### config.mk
export PLATFORM = ihp-sg13g2
export DESIGN_NAME = hi_lo_multiply_divide_unit
export DESIGN_NICKNAME = d
export VERILOG_FILES = /design/src/rtl/hi_lo_multiply_divide_unit.sv
export SDC_FILE = /design/constraint.sdc
export NUM_CORES = 1
export LEC_CHECK = 0
export ABC_AREA = 0
export BUFFER_PORTS_ARGS = -buffer_cell sg13g2_buf_2
export CORE_MARGIN = 30
export CORE_UTILIZATION = 55
export DETAILED_ROUTE_END_ITERATION = 7
export GPL_TIMING_DRIVEN = 0
export HOLD_SLACK_MARGIN = 0.12
export PLACE_DENSITY = 0.74
export SLEW_MARGIN = 0
export SYNTH_ARGS = -nofsm -noshare
export SYNTH_HDL_FRONTEND = slang
export SYNTH_SLANG_ARGS = --single-unit
### constraint.sdc
create_clock -name clk -period 6.35 [get_ports clk]
set_input_delay 1.27 -clock clk [delete_from_list [all_inputs] [get_ports clk]]
set_output_delay 1.27 -clock clk [all_outputs]
set_load 0.03 [all_outputs]
### src/rtl/hi_lo_multiply_divide_unit.sv
// HI/LO multiply/divide unit: 32-cycle radix-2 multiply and restoring
// divide writing a 64-bit result into the HI/LO register pair.
module hi_lo_multiply_divide_unit (
    input  logic        clk,
    input  logic        reset,
    input  logic        start_execute,
    input  logic [1:0]  operation_execute,
    input  logic [31:0] operand_a_execute,
    input  logic [31:0] operand_b_execute,
    input  logic        hi_write_execute,
    input  logic        lo_write_execute,
    input  logic        hi_lo_access_decode,
    output logic [31:0] hi_output,
    output logic [31:0] lo_output,
    output logic        busy,
    output logic        stall_request,
    output logic        done
);

    typedef enum logic [1:0] {
        IDLE,
        MULTIPLY,
        DIVIDE,
        FINISH
    } state_t;

    state_t      state_q, state_d;
    logic [4:0]  cnt_q, cnt_d;
    logic [63:0] acc_q, acc_d;
    logic [31:0] opnd_q, opnd_d;
    logic [31:0] dvd_q, dvd_d;
    logic        is_div_q, is_div_d;
    logic        neg_q, neg_d;
    logic        rneg_q, rneg_d;
    logic [31:0] hi_q, hi_d;
    logic [31:0] lo_q, lo_d;
    logic        done_q, done_d;

    logic        op_signed;
    logic [31:0] a_mag;
    logic [31:0] b_mag;
    logic [32:0] mul_sum;
    logic [63:0] mul_next;
    logic [33:0] div_trial;
    logic [63:0] div_next;
    logic [63:0] prod_fix;
    logic [31:0] quot_fix;
    logic [31:0] rem_fix;

    assign op_signed = ~operation_execute[0];
    assign a_mag = (op_signed && operand_a_execute[31]) ?
                   -operand_a_execute : operand_a_execute;
    assign b_mag = (op_signed && operand_b_execute[31]) ?
                   -operand_b_execute : operand_b_execute;

    // acc holds {partial product, remaining multiplier bits}
    assign mul_sum  = {1'b0, acc_q[63:32]} +
                      (acc_q[0] ? {1'b0, opnd_q} : 33'd0);
    assign mul_next = {mul_sum, acc_q[31:1]};

    // acc holds {remainder, dividend bits shifting into quotient}
    assign div_trial = {1'b0, acc_q[63:32], acc_q[31]} - {2'b00, opnd_q};
    assign div_next  = div_trial[33] ?
                       {acc_q[62:0], 1'b0} :
                       {div_trial[31:0], acc_q[30:0], 1'b1};

    assign prod_fix = neg_q  ? -acc_q         : acc_q;
    assign quot_fix = neg_q  ? -acc_q[31:0]   : acc_q[31:0];
    assign rem_fix  = rneg_q ? -acc_q[63:32]  : acc_q[63:32];

    always_comb begin
        state_d  = state_q;
        cnt_d    = cnt_q;
        acc_d    = acc_q;
        opnd_d   = opnd_q;
        dvd_d    = dvd_q;
        is_div_d = is_div_q;
        neg_d    = neg_q;
        rneg_d   = rneg_q;
        hi_d     = hi_q;
        lo_d     = lo_q;
        done_d   = 1'b0;
        unique case (state_q)
            IDLE: begin
                if (start_execute) begin
                    cnt_d    = 5'd0;
                    is_div_d = operation_execute[1];
                    dvd_d    = operand_a_execute;
                    rneg_d   = op_signed & operand_a_execute[31];
                    neg_d    = op_signed &
                               (operand_a_execute[31] ^ operand_b_execute[31]);
                    if (operation_execute[1]) begin
                        acc_d   = {32'd0, a_mag};
                        opnd_d  = b_mag;
                        state_d = DIVIDE;
                    end else begin
                        acc_d   = {32'd0, b_mag};
                        opnd_d  = a_mag;
                        state_d = MULTIPLY;
                    end
                end else begin
                    if (hi_write_execute) hi_d = operand_a_execute;
                    if (lo_write_execute) lo_d = operand_a_execute;
                end
            end
            MULTIPLY: begin
                acc_d = mul_next;
                cnt_d = cnt_q + 5'd1;
                if (cnt_q == 5'd31) state_d = FINISH;
            end
            DIVIDE: begin
                acc_d = div_next;
                cnt_d = cnt_q + 5'd1;
                if (cnt_q == 5'd31) state_d = FINISH;
            end
            FINISH: begin
                state_d = IDLE;
                done_d  = 1'b1;
                if (!is_div_q) begin
                    hi_d = prod_fix[63:32];
                    lo_d = prod_fix[31:0];
                end else if (opnd_q == 32'd0) begin
                    // Divide by zero reports the raw dividend, no sign fixup
                    hi_d = dvd_q;
                    lo_d = 32'hFFFF_FFFF;
                end else begin
                    hi_d = rem_fix;
                    lo_d = quot_fix;
                end
            end
            default: state_d = IDLE;
        endcase
    end

    always_ff @(posedge clk) begin
        if (reset) begin
            state_q  <= IDLE;
            cnt_q    <= 5'd0;
            acc_q    <= 64'd0;
            opnd_q   <= 32'd0;
            dvd_q    <= 32'd0;
            is_div_q <= 1'b0;
            neg_q    <= 1'b0;
            rneg_q   <= 1'b0;
            hi_q     <= 32'd0;
            lo_q     <= 32'd0;
            done_q   <= 1'b0;
        end else begin
            state_q  <= state_d;
            cnt_q    <= cnt_d;
            acc_q    <= acc_d;
            opnd_q   <= opnd_d;
            dvd_q    <= dvd_d;
            is_div_q <= is_div_d;
            neg_q    <= neg_d;
            rneg_q   <= rneg_d;
            hi_q     <= hi_d;
            lo_q     <= lo_d;
            done_q   <= done_d;
        end
    end

    assign hi_output     = hi_q;
    assign lo_output     = lo_q;
    assign busy          = (state_q != IDLE);
    assign stall_request = busy & hi_lo_access_decode;
    assign done          = done_q;

endmodule

### Word-level counts from Yosys, hierarchy flattened

Cells that the tools add are included.

| storage, ports and cells | value |
|---|---|
| register bits after elaboration | 203 |
| bits of input ports | 72 |
| output and inout bits | 67 |
| logic and storage cells | 76 |

| operators by class | value |
|---|---|
| add/subtract/negate cells | 8 |
| equality and inequality tests | 9 |
| muxes and demuxes | 28 |
| bitwise operators | 5 |
| reduce and logical (&&, ||, !) cells | 15 |

Operator list:

| kind | count |
|---|---|
| $mux W32 | 15 |
| $mux W64 | 3 |
| $pmux W64 S3 | 1 |
| $neg A32 Y32 | 4 |
| $pmux W32 S2 | 2 |
| $neg A64 Y64 | 1 |
| $sub A33 B32 Y34 | 1 |
| $add A32 B32 Y33 | 1 |
| $logic_not A32 Y1 | 1 |
| $pmux W5 S2 | 1 |
| $ne A2 B2 Y1 const B | 4 |
| $reduce_and A2 Y1 | 4 |
| $mux W2 | 3 |
| $pmux W2 S3 | 1 |
| $reduce_and A3 Y1 | 2 |
| $reduce_bool A2 Y1 | 3 |
| $add A5 B1 Y5 const B | 1 |
| $eq A5 B5 Y1 const B | 1 |
| $mux W5 | 1 |
| $eq A2 B2 Y1 const B | 2 |
| $and A1 B1 Y1 | 3 |
| $reduce_bool A3 Y1 | 1 |
| $eq A2 B1 Y1 const B | 1 |
| $logic_and A1 B1 Y1 | 2 |
| 6 further kinds | 6 |

### Logic depth before layout (Yosys ltp)

Gate-level depths: netlist of the first run.

| depth | value |
|---|---|
| depth in word-level cells | 6 |
| depth in mapped cells | 23 |
| gate-level depth less buffers | 14 |

### Least setup slack after synthesis of the first run

OpenSTA, ideal clock, no wires.

| path | value |
|---|---|
| path kind | input -> register |
| start point | input operand_b_execute[0] |
| end point | register opnd_q[30] |
| library setup time | 0.126 ns |
| data arrival time | 3.405 ns |
| required time | 6.224 ns |
| setup slack | 2.819 ns |
| cell stages on the path | 19 |
| path buffers | 5 |
| cell sequence | buf_1 or4_1 buf_1 nor4_1 and4_1 buf_1 and4_1 nand2b_1 or4_1 buf_1 nor3_2 and2_1 buf_1 a21oi_1 xnor2_1 nand2b_1 o21ai_1 nand2_1 a21oi_1 |

| on the way | value |
|---|---|
| longest elaborated chain between the ends | 3 |

RTL lines:

| item | RTL line | source |
|---|---|---|
| start: declaration | 9 | `input logic [31:0] operand_b_execute,` |
| $neg A32 Y32 | 54 | `-operand_b_execute : operand_b_execute;` |
| $mux W32 | 53 | `assign b_mag = (op_signed && operand_b_execute[31]) ?` |
| $mux W32 | 92 | `if (operation_execute[1]) begin` |
| end signal: assignment | 152 | `opnd_q <= opnd_d;` |
| end: declaration | 30 | `logic [31:0] opnd_q, opnd_d;` |

No other way between the ends.
A chain may end at the register's enable or synchronous reset.

### Worst setup path in the final report of the first run

| path | value |
|---|---|
| start point | register acc_q[0] |
| end point | register acc_q[31] |

| on the way | value |
|---|---|
| longest elaborated chain between the ends | 3 |

RTL lines:

| item | RTL line | source |
|---|---|---|
| start: declaration | 29 | `logic [63:0] acc_q, acc_d;` |
| start signal: assignment | 139 | `acc_q <= 64'd0;` |
| start signal: assignment | 151 | `acc_q <= acc_d;` |
| $mux W32 | 58 | `(acc_q[0] ? {1'b0, opnd_q} : 33'd0);` |
| $add A32 B32 Y33 | 57 | `assign mul_sum = {1'b0, acc_q[63:32]} +` |
| $pmux W64 S3 | 83 | `unique case (state_q)` |

No other way between the ends.

==> results of run 1 <==
## cell usage after synthesis, drive strengths merged
library cell	count
nand4	19
or4	12
inv	103
nor4	26
a221oi	92
nor2	256
and3	18
nor3	87
and4	6
nand2	353
o21ai	263
nand2b	42
dfrbpq	203
tiehi	1
a21o	16
mux4	2
xnor2	193
or2	40
a22oi	65
nand3b	9
nor2b	32
buf	340
or3	18
a21oi	254
nand3	48
xor2	68
and2	25
mux2	57
## worst reg2reg max path: stages (launching register included)
cell and delay [ns]:
dfrbpq_1 0.19, buf_8 0.09, buf_1 0.27, buf_1 0.19, buf_1 0.23, buf_1 0.19
buf_1 0.25, buf_1 0.19, buf_1 0.22, buf_1 0.18, buf_1 0.29, buf_1 0.24
buf_1 0.28, buf_1 0.21, buf_1 0.26, buf_1 0.28, buf_1 0.35, nand2_1 0.13
xor2_1 0.21, a221oi_1 0.20, o21ai_1 0.07, a21oi_1 0.08
## registers in the layout (all words and copies together), names as in the netlist
name       cells
acc_q         64
cnt_q          5
done           1
dvd_q         32
hi_output     32
is_div_q       1
lo_output     32
neg_q          1
opnd_q        32
rneg_q         1
state_q        2
## per-layer routing
metal   part of all wire [%]  vias to the layer above  routed length, um
Metal1                     -                    10041                  -
Metal4                    14                       78              15600
Metal2                    43                     9995              47200
Metal5                  0.55                        -                603
Metal3                    42                     1780              45200
## final timing paths
kind / from / to / slack [ns] / cells after the start
setup reg to reg: acc_q[0] / acc_q[31] / 1.64 / 21
setup / recovery: acc_q[0] / acc_q[31] / 1.64 / 21
hold / removal: dvd_q[11] / dvd_q[11] / 0.30 / 2
hold reg to reg: dvd_q[11] / dvd_q[11] / 0.30 / 2
## cell type report
class                           instances  share of cell area (%)
Multi-Input combinational cell       2001                    52.0
Sequential cell                       203                    25.7
Tie cell                              203                    3.81
Buffer                                340                    6.70
Clock buffer                           34                    3.71
Timing Repair Buffer                  323                    6.61
Inverter                              103                    1.45
## logic make-up (layout without fill, tap and decap cells)
| logic type | count (synthesis) | count (layout) | synth area share, % |
|---|---|---|---|
| other | 1 | 203 | 0.0218 |
| AO/OA/AOI/OAI | 690 | 690 | 20.9 |
| multiplexers | 59 | 59 | 3.34 |
| AND/OR/NAND/NOR | 991 | 991 | 24.9 |
| flip-flops | 203 | 203 | 29.9 |
| buffers and inverters | 443 | 800 | 9.49 |
| XOR/XNOR | 261 | 261 | 11.4 |
## power groups by stage
stage	clock [W]	sequential [W]	combinational, W
6_report	0.00113	0.00187	0.00103
5_1_grt	0.00117	0.00188	0.00110
4_1_cts	0.00112	0.00187	0.000995
3_5_place_dp	0	0.00189	0.000989
3_3_place_gp	0	0.00188	0.000912
2_1_floorplan	0	0.00190	0.000642
## per-stage QoR
stage	worst slack, ns	std cells	total power (W)	instance area, um^2	utilization [%]
finish	1.64	3207	0.00403	38700	65.2
global route	1.52	3207	0.00414	38700	65.2
CTS	1.75	3205	0.00399	38700	65.2
detailed placement	1.76	3171	0.00287	37200	62.8
global placement	2.30	2967	0.00279	35800	60.3
floorplan	2.82	2850	0.00254	34700	-
## placed cells by master (no fill, tap or decap), types with 48 or more instances in the layout
| cell | Yosys | routed |
|---|---|---|
| a21oi_1 | 254 | 254 |
| a221oi_1 | 92 | 92 |
| a22oi_1 | 65 | 65 |
| buf_1 | 314 | 520 |
| buf_2 | 17 | 134 |
| dfrbpq_1 | 203 | 203 |
| inv_1 | 103 | 103 |
| mux2_1 | 57 | 57 |
| nand2_1 | 353 | 353 |
| nand3_1 | 48 | 48 |
| nor2_1 | 256 | 256 |
| nor3_1 | 84 | 84 |
| o21ai_1 | 263 | 263 |
| tiehi | 1 | 203 |
| xnor2_1 | 193 | 193 |
| xor2_1 | 68 | 68 |
==> reports/qor.yml, run 1 <==
placement:
  numPortBuffers: 117
  dp.final_hpwl_um: 91300
  gp_congestion: 0.558
pwr:
  clkPwrFrac_pct: 28.0
  p_seq_share_pct: 46.5
  p_comb_share_pct: 25.5
  switching_power_w: 0.00111
  power_per_cell_area_nw_per_um2: 104
  leakagePower_nw: 1460
  ir_drop_mv: 3.98
  swShare_pct: 27.6
  internal-power_w: 0.00292
setup_path:
  crit_path_cell_trace: "buf_8 > buf_1 > buf_1 > buf_1 > buf_1 > buf_1 > buf_1 > buf_1 > buf_1 > buf_1 > buf_1 > buf_1 > buf_1 > buf_1 > buf_1 > buf_1 > nand2_1 > xor2_1 > a221oi_1 > o21ai_1 > a21oi_1"
  crit_family: "buffers and inverters"
  path_buf_inv: 16
  crit_required_ns: 6.53
  cpMostUsedCell: "buf_1"
  cp_slowest_cell: "buf_1"
  worstSetupPathType: "flip-flop to flip-flop"
  worst_ep_arrival_time_ns: 4.90
  startpoint_type: "flip-flop"
  critPathMaxFanout: 8
  critPathCaptureType: "flip-flop"
  max_stage_delay_ns: 0.35
global_route:
  grt_util_metal4_pct: 2.64
  grt.metal3_usage_pct: 22.1
  grt.total_usage_pct: 14.7
  use_metal2_pct: 35.5
  gr-total-overflow: 0
  grt_pass1_vias: 20094
  grt-busiest-layer: "Metal2"
  antenna_found_initial: 0
  grt_pass1_wl_um: 156000
  grt_start_max_net_pins: 11
logic_synthesis:
  synth_warnings: 1
  synthCells: 2648
  post-synth-top-area-cell: "dfrbpq_1"
  synthTopCellsByArea: "dfrbpq_1 30%, xnor2_1 8.4%, nand2_1 7.7%"
  netlist_area_um2: 33200
  synth_seq_area_share_pct: 29.9
  avgSynthCellArea_um2: 12.5
  ys_ff_latch: 203
  synth_top_area_share_pct: 29.9
  yosys.cell_types.count: 34
finish:
  nFillCells: 3231
  drive_gt1_share_pct: 5.74
  antenna_cells: 0
  area_growth_pct: 16.4
  multi_input_area_um2: 20100
  seq_area_um2: 9940
  fin_nets: 3278
die:
  rows: 64
  core_area_um2: 59300
  chipHeight_um: 306
  fp.dieW_um: 306
  die_area_um2: 93500
  start_util_pct: 56.0
  boundaryPins: 139
  tapCellCount: 0
clock_tree:
  clkLatencyLatePin_ns: 0.32
  clk_path_buf_depth: 3
  cts_hold_buf: 0
  cts_tree: "built"
  numCtsBuffers: 31
  cts_root_buf: "buf_8"
  htree_num_levels: 2
  cts_resized: 0
  cts_setup_buffers: 0
  cts_sinks: 203
  clk_pin_slew_ns: 0.03
timing:
  rsz0062_at_grt: "false"
  worst_pin_slew_ns: 0.369
  period_needed_ns: 4.71
  fin_crit_sh_pct: 74.2
  fanout_violations: 0
  final_max_slew_viol_count: 0
  timing.hold.ws_ns: 0.298
  fmax_ghz: 0.212
  clock_skew_ns: 0.0107
  setup_viol: 0
  finalSetupTns_ns: 0
  final_hold_viol_count: 0
  slew_headroom_pct: 85.3
routing:
  routed_wl_um: 109000
  antenna_left: 0
  via_per_inst: 6.83
  routedWlPerCell_um: 33.9
  drc: 0
  vias: 21894
  drt_iter0_drc: 2323
  dr.pass1.iters: 5
flow_run:
  cap_violations: 0
status:
  outcome: "finished, final reports clean"
hold_path:
  min_path_type: "flip-flop to flip-flop"
Power figures use the tool's default switching activity.
==> run 2: changes to the inputs <==
--- a/config.mk
+++ b/config.mk
@@ -5,14 +5,14 @@
 export SDC_FILE = /design/constraint.sdc
 export NUM_CORES = 1
 export LEC_CHECK = 0
-export ABC_AREA = 0
+export ABC_AREA = 1
 export BUFFER_PORTS_ARGS = -buffer_cell sg13g2_buf_2
 export CORE_MARGIN = 30
 export CORE_UTILIZATION = 55
 export DETAILED_ROUTE_END_ITERATION = 7
 export GPL_TIMING_DRIVEN = 0
 export HOLD_SLACK_MARGIN = 0.12
-export PLACE_DENSITY = 0.74
+export PLACE_DENSITY = 0.75
 export SLEW_MARGIN = 0
 export SYNTH_ARGS = -nofsm -noshare
 export SYNTH_HDL_FRONTEND = slang
==> constraint.sdc (replaced) <==
create_clock -name clk -period 4.7 [get_ports clk]
set_input_delay 0.94 -clock clk [delete_from_list [all_inputs] [get_ports clk]]
set_output_delay 0.94 -clock clk [all_outputs]
set_load 0.03 [all_outputs]
==> run 2 against run 1 <==
Compared with the run above: die area down 5.3%; setup slack worse by 1.4 ns; sequential power up 71%; utilization up 0.37 points; hold slack better by 0.0031 ns; highest routed layer unchanged.
==> reports/qor.yml, run 2 <==
status:
  outcome: "finished, final reports clean"  # unchanged
finish:
  antenna_cells: 0  # unchanged
  largest_register: "acc_q"  # unchanged
  area_growth_pct: 17.3  # was 16.4%
  drive_gt1_share_pct: 8.83  # was 5.74%
  largest_reg_flops: 64  # unchanged
  stdcell_area_um2: 36400  # was 38,700 um^2
  final_cell_mix: "443 x a21oi_1, 371 x buf_1, 322 x o21ai_1"  # was 520 x buf_1, 353 x nand2_1, 263 x o21ai_1
  nFillCells: 3028  # was 3,231
  final_common_cell: "a21oi_1"  # was buf_1
  instances_no_fill: 3080  # was 3,207
  fin_nets: 3151  # was 3,278
logic_synthesis:
  synth_seq_area_share_pct: 32.0  # was 29.9%
  yosys.cell_types.count: 36  # was 34
  synth_top_area_share_pct: 32.0  # was 29.9%
  netlist_area_um2: 31100  # was 33,200 um^2
  synth_warnings: 1  # unchanged
  post-synth-top-area-cell: "dfrbpq_1"  # unchanged
  ys.flop_type: "dfrbpq_1"  # unchanged
  synthCells: 2539  # was 2,648
  ys_ff_latch: 203  # unchanged
  synthTopCellsByArea: "dfrbpq_1 32%, a21oi_1 13%, o21ai_1 9.4%"  # was dfrbpq_1 30%, xnor2_1 8.4%, nand2_1 7.7%
  avgSynthCellArea_um2: 12.2  # was 12.5 um^2
  synthTopCellsByCount: "443 x a21oi_1, 322 x o21ai_1, 237 x nor2_1"  # was 353 x nand2_1, 314 x buf_1, 263 x o21ai_1
  synth.most_common_cell: "a21oi_1"  # was nand2_1
setup_path:
  startpoint_type: "input pin"  # was flip-flop
  worstSetupPathType: "input pin to flip-flop"  # was flip-flop to flip-flop
  rrSetupSlack_ns: 0.40  # was 1.64 ns
  max_stage_delay_ns: 0.19  # was 0.35 ns
  critPathCaptureType: "flip-flop"  # unchanged
  worst_ep_arrival_time_ns: 4.65  # was 4.90 ns
  timing.rr.start: "acc_q[32]"  # was acc_q[0]
  reg2reg_depth: 44  # was 21
  cp_slowest_cell: "xnor2_1"  # was buf_1
  crit_required_ns: 4.87  # was 6.53 ns
  cpMostUsedCell: "nor2_1"  # was buf_1
  reg2reg_to: "acc_q[58]"  # was acc_q[31]
  critPathMaxFanout: 4  # was 8
routing:
  dr.pass1.iters: 5  # unchanged
  antenna_left: 0  # unchanged
  drt_iter0_drc: 2105  # was 2,323
  drc: 0  # unchanged
  via_per_inst: 6.74  # was 6.83
  vias: 20746  # was 21,894
  routedWlPerCell_um: 34.2  # was 33.9 um
  routed_wl_um: 105000  # was 109,000 um
pwr:
  ir_drop_mv: 7.04  # was 3.98 mV
  power_per_cell_area_nw_per_um2: 275  # was 104 nW/um^2
  leakagePower_nw: 1370  # was 1460 nW
timing:
  fmax_ghz: 0.224
  finalSetupTns_ns: 0  # unchanged
  period_needed_ns: 4.47
  fin_crit_sh_pct: 95.1
  slew_headroom_pct: 84.4  # was 85.3%
  clock_skew_ns: 0.00869  # was 0.0107 ns
  final_max_slew_viol_count: 0  # unchanged
  setup_viol: 0  # unchanged
  timing.hold.ws_ns: 0.302  # was 0.298 ns
  fanout_violations: 0  # unchanged
  setup_ws_ns: 0.228  # was 1.64 ns
  final_hold_viol_count: 0  # unchanged
  worst_pin_slew_ns: 0.391  # was 0.369 ns
placement:
  gp_congestion: 0.584  # was 0.558
  dp.final_hpwl_um: 89800  # was 91,300 um
  numPortBuffers: 130  # was 117
  placed_cell_area_um2: 35000  # was 37,200 um^2
  dp.cells: 3043  # was 3,171
  post-place-ws_ns: 0.0874  # was 1.76 ns
die:
  fp.dieW_um: 298  # was 306 um
  start_util_pct: 55.9  # was 56.0%
  core_area_um2: 55600  # was 59,300 um^2
  boundaryPins: 139  # unchanged
  die_area_um2: 88600  # was 93,500 um^2
  tapCellCount: 0  # unchanged
  chipHeight_um: 298  # was 306 um
  rows: 62  # was 64
clock_tree:
  cts_sinks: 203  # unchanged
  clk_path_buf_depth: 3  # unchanged
  cts_tree: "built"  # unchanged
  cts_root_buf: "buf_8"  # unchanged
  clk_pin_slew_ns: 0.03  # about the same
  htree_num_levels: 2  # unchanged
  clkLatencyLatePin_ns: 0.32  # about the same
  numCtsBuffers: 31  # unchanged
global_route:
  grt.total_usage_pct: 15.1  # was 14.7%
  grt_pass1_vias: 19283  # was 20,094
  grt_pass1_wl_um: 150000  # was 156,000 um
  grt_start_max_net_pins: 9  # was 11
  antenna_found_initial: 0  # unchanged
  gr-total-overflow: 0  # unchanged
hold_path:
  min_delay_worst_endpoint: "dvd_q[17]"  # was dvd_q[11]
  min_path_type: "flip-flop to flip-flop"  # unchanged
  holdPathStages: 2  # unchanged
  hp-start: "dvd_q[17]"  # was dvd_q[11]
flow_run:
  cap_violations: 0  # unchanged
## run 2: metrics by stage
step | power (W) | util (%)
2_1_floorplan | 0.00652 | -
3_3_place_gp | 0.00785 | 60.7
3_5_place_dp | 0.00829 | 62.9
4_1_cts | 0.00981 | 65.5
5_1_grt | 0.0105 | 65.6
6_report | 0.0100 | 65.6
## run 2: worst max-delay path: cells and delay by family
family | cells | cell delay (ns)
AND/OR/NAND/NOR | 23 | 2.63
buffers and inverters | 11 | 0.59
AO/OA/AOI/OAI | 3 | 0.30
XOR/XNOR | 1 | 0.19
## run 2: area by class of cell
class | count | area (um^2) | share of cell area (%)
multi-input cells | 1845 | 17400 | 47.8
flip-flops and latches | 203 | 9940 | 27.3
repair buffers | 305 | 2460 | 6.75
plain buffers | 244 | 2320 | 6.36
tie cells | 203 | 1470 | 4.04
clock buffers | 34 | 1430 | 3.93
inverters | 246 | 1390 | 3.82
## run 2: kinds of logic after synthesis
family / Yosys count / share of synthesized area, %
other cells: 1 / 0.0234
xor+xnor: 128 / 5.98
compound gates: 892 / 27.9
flops: 203 / 32.0
simple gates: 825 / 22.2
buf+inv: 490 / 12.0
## run 2: power by group
part | total (W) | internal, W | switching, W
Clock | 0.00153 | 0.000969 | 0.000557
Combinational | 0.00529 | 0.00173 | 0.00356
Sequential | 0.00320 | 0.00304 | 0.000162
Total | 0.0100 | 0.00574 | 0.00428
## run 2: worst max-delay path by stage
stage | depth (start not counted) | to | start | slack, ns
floorplan | 35 | acc_q[31] | operand_b_execute[1] | 0.83
global placement | 38 | acc_q[30] | operand_a_execute[1] | 0.23
detailed placement | 36 | acc_q[31] | operand_b_execute[1] | 0.09
CTS | 44 | acc_q[58] | acc_q[32] | 0.15
global route | 38 | acc_q[30] | operand_a_execute[1] | -0.03
finish | 38 | acc_q[30] | operand_a_execute[1] | 0.23
## run 2: repair_timing
action                     4_1_cts  5_1_grt
setup endpoints to repair        0       31
setup buffers                    0        3
hold buffers                     0        0
gates resized for setup          0        8
## run 2: layer usage
layer	GRT usage, %	routed length, um	part of all wire, %	vias up
Metal5	0.258	1380	1.3	-
Metal4	2.94	13300	13	104
Metal3	24.3	46400	44	1609
Metal2	34.0	44300	42	9401
Metal1	-	-	-	9632
==> run 3: changes to the inputs <==
--- a/config.mk
+++ b/config.mk
@@ -13,6 +13,7 @@
 export GPL_TIMING_DRIVEN = 0
 export HOLD_SLACK_MARGIN = 0.12
 export PLACE_DENSITY = 0.75
+export RECOVER_POWER = 50
 export SLEW_MARGIN = 0
 export SYNTH_ARGS = -nofsm -noshare
 export SYNTH_HDL_FRONTEND = slang
==> run 3 against run 2 <==
Compared with the run above: via count about the same; largest power group unchanged; largest cell class unchanged; clock skew up 0.0033 ns; cell area down 0.52%; first-iteration DRC count down 2.9%; sequential share of layout area up 0.14 points.
==> reports/qor.yml, run 3 (synthesis gave the netlist of run 2 again) <==
status:
  outcome: "finished, final reports clean"  # unchanged
die:
  rows: 62  # unchanged
  die_area_um2: 88600  # unchanged
  boundaryPins: 139  # unchanged
  start_util_pct: 55.9  # unchanged
  tapCellCount: 0  # unchanged
  fp.dieW_um: 298  # unchanged
  core_area_um2: 55600  # unchanged
  chipHeight_um: 298  # unchanged
finish:
  fin_nets: 3151  # unchanged
  nFillCells: 3058  # was 3,028
  antenna_cells: 0  # unchanged
  largest_register: "acc_q"  # unchanged
  area_growth_pct: 16.7  # was 17.3%
  final_cell_mix: "443 x a21oi_1, 442 x buf_1, 322 x o21ai_1"  # was 443 x a21oi_1, 371 x buf_1, 322 x o21ai_1
  largest_reg_flops: 64  # unchanged
  final_common_cell: "a21oi_1"  # unchanged
  drive_gt1_share_pct: 6.46  # was 8.83%
  stdcell_area_um2: 36200  # was 36,400 um^2
clock_tree:
  cts_sinks: 203  # unchanged
  clk_path_buf_depth: 3  # unchanged
  clk_pin_slew_ns: 0.03  # about the same
  cts_hold_buf: 0  # unchanged
  cts_root_buf: "buf_8"  # unchanged
  cts_tree: "built"  # unchanged
  numCtsBuffers: 31  # unchanged
  htree_num_levels: 2  # unchanged
  clkLatencyLatePin_ns: 0.32  # about the same
setup_path:
  worst_ep_arrival_time_ns: 4.66  # was 4.65 ns
  cpMostUsedCell: "nor2_1"  # unchanged
  worstSetupPathType: "input pin to flip-flop"  # unchanged
  crit_required_ns: 4.87  # about the same
  path_buf_inv: 11  # unchanged
  crit_family: "simple AND/OR/NAND/NOR gates"  # unchanged
  critPathMaxFanout: 4  # unchanged
  max_stage_delay_ns: 0.20  # was 0.19 ns
  crit_path_end: "acc_q[30]"  # unchanged
  startpoint_type: "input pin"  # unchanged
  rrSetupSlack_ns: 0.40  # about the same
  cp_slowest_cell: "xnor2_1"  # unchanged
  timing.rr.start: "acc_q[32]"  # unchanged
  reg2reg_depth: 44  # unchanged
  cp.depth: 38  # unchanged
  critPathCaptureType: "flip-flop"  # unchanged
  reg2reg_to: "acc_q[58]"  # unchanged
  crit_start: "operand_a_execute[1]"  # unchanged
timing:
  fmax_ghz: 0.223  # was 0.224 GHz
  worst_pin_slew_ns: 0.403  # was 0.391 ns
  fanout_violations: 0  # unchanged
  clock_skew_ns: 0.0120  # was 0.00869 ns
  slew_headroom_pct: 83.9  # was 84.4%
  finalSetupTns_ns: 0  # unchanged
  fin_crit_sh_pct: 95.6  # was 95.1%
  period_needed_ns: 4.49  # was 4.47 ns
  setup_viol: 0  # unchanged
  final_max_slew_viol_count: 0  # unchanged
  final_hold_viol_count: 0  # unchanged
routing:
  routedWlPerCell_um: 34.2  # about the same
  via_per_inst: 6.73  # was 6.74
  drt_iter0_drc: 2045  # was 2,105
  dr.pass1.iters: 5  # unchanged
  drc: 0  # unchanged
  vias: 20727  # was 20,746
  routed_wl_um: 105000  # about the same
  antenna_left: 0  # unchanged
pwr:
  p_total_w: 0.00995  # was 0.0100 W
  p_seq_share_pct: 32.1  # was 32.0%
  p_comb_share_pct: 52.6  # was 52.8%
  swShare_pct: 42.8  # was 42.7%
  power_per_cell_area_nw_per_um2: 275  # about the same
  internal-power_w: 0.00569  # was 0.00574 W
  leakagePower_nw: 1370  # about the same
  clkPwrFrac_pct: 15.3  # was 15.2%
  switching_power_w: 0.00426  # was 0.00428 W
  ir_drop_mv: 7.10  # was 7.04 mV
global_route:
  grt_pass1_vias: 19283  # unchanged
  antenna_found_initial: 0  # unchanged
  grt_pass1_wl_um: 150000  # unchanged
  gr-total-overflow: 0  # unchanged
  grt_start_max_net_pins: 9  # unchanged
  grt.total_usage_pct: 15.1  # unchanged
placement:
  dp.final_hpwl_um: 89800  # unchanged
  numPortBuffers: 130  # unchanged
  gp_congestion: 0.584  # unchanged
  placed_cell_area_um2: 35000  # unchanged
flow_run:
  cap_violations: 0  # unchanged
hold_path:
  min_path_type: "flip-flop to flip-flop"  # unchanged
run 3: metal layers:
metal / track usage (%) / routed length [um] / vias up
Metal3: 24.3 / 46300 / 1518
Metal2: 34.0 / 43500 / 9464
Metal4: 2.94 / 14100 / 110
Metal5: 0.258 / 1410 / -
Metal1: - / - / 9635
run 3: cell type report:
class / instances / area (um^2) / share of cell area (%)
Multi-Input combinational cell: 1845 / 17400 / 48.0
Sequential cell: 203 / 9940 / 27.4
Timing Repair Buffer: 305 / 2340 / 6.45
Buffer: 244 / 2260 / 6.23
Tie cell: 203 / 1470 / 4.07
Clock buffer: 34 / 1430 / 3.95
Inverter: 246 / 1390 / 3.84
run 3: repair_timing:
| action | in CTS | in global routing |
|---|---|---|
| gates resized for setup | 0 | 8 |
| endpoints found under the setup margin | 0 | 31 |
| setup buffers | 0 | 3 |
run 3: worst min-delay path, cell delays in order, from the launching register on:
cell      delay, ns
dfrbpq_1       0.16
inv_1          0.05
a21oi_1        0.06
run 3: worst min-delay path by stage:
| stage | start | cells after the start | slack (ns) | end |
|---|---|---|---|---|
| 4_1_cts | cnt_q[3] | 2 | 0.30 | cnt_q[3] |
| 5_1_grt | dvd_q[17] | 2 | 0.31 | dvd_q[17] |
| 2_1_floorplan | dvd_q[17] | 2 | 0.27 | dvd_q[17] |
| 3_5_place_dp | cnt_q[3] | 2 | 0.29 | cnt_q[3] |
| 6_report | dvd_q[17] | 2 | 0.30 | dvd_q[17] |
| 3_3_place_gp | cnt_q[3] | 2 | 0.28 | cnt_q[3] |
run 3: power groups by stage:
| stage | clock network [W] | logic, W | registers, W |
|---|---|---|---|
| global placement | 0 | 0.00465 | 0.00320 |
| floorplan | 0 | 0.00322 | 0.00329 |
| finish | 0.00152 | 0.00523 | 0.00320 |
| CTS | 0.00151 | 0.00511 | 0.00319 |
| detailed placement | 0 | 0.00508 | 0.00321 |
| global route | 0.00157 | 0.00562 | 0.00322 |
run 3: through the flow:
step	worst slack [ns]	hold slack, ns	cells	utilization (%)
floorplan	0.831	0.270	2741	-
global placement	0.225	0.282	2871	60.7
detailed placement	0.0874	0.295	3043	62.9
CTS	0.153	0.303	3077	65.5
global route	-0.0298	0.309	3080	65.2
finish	0.209	0.302	3080	65.2
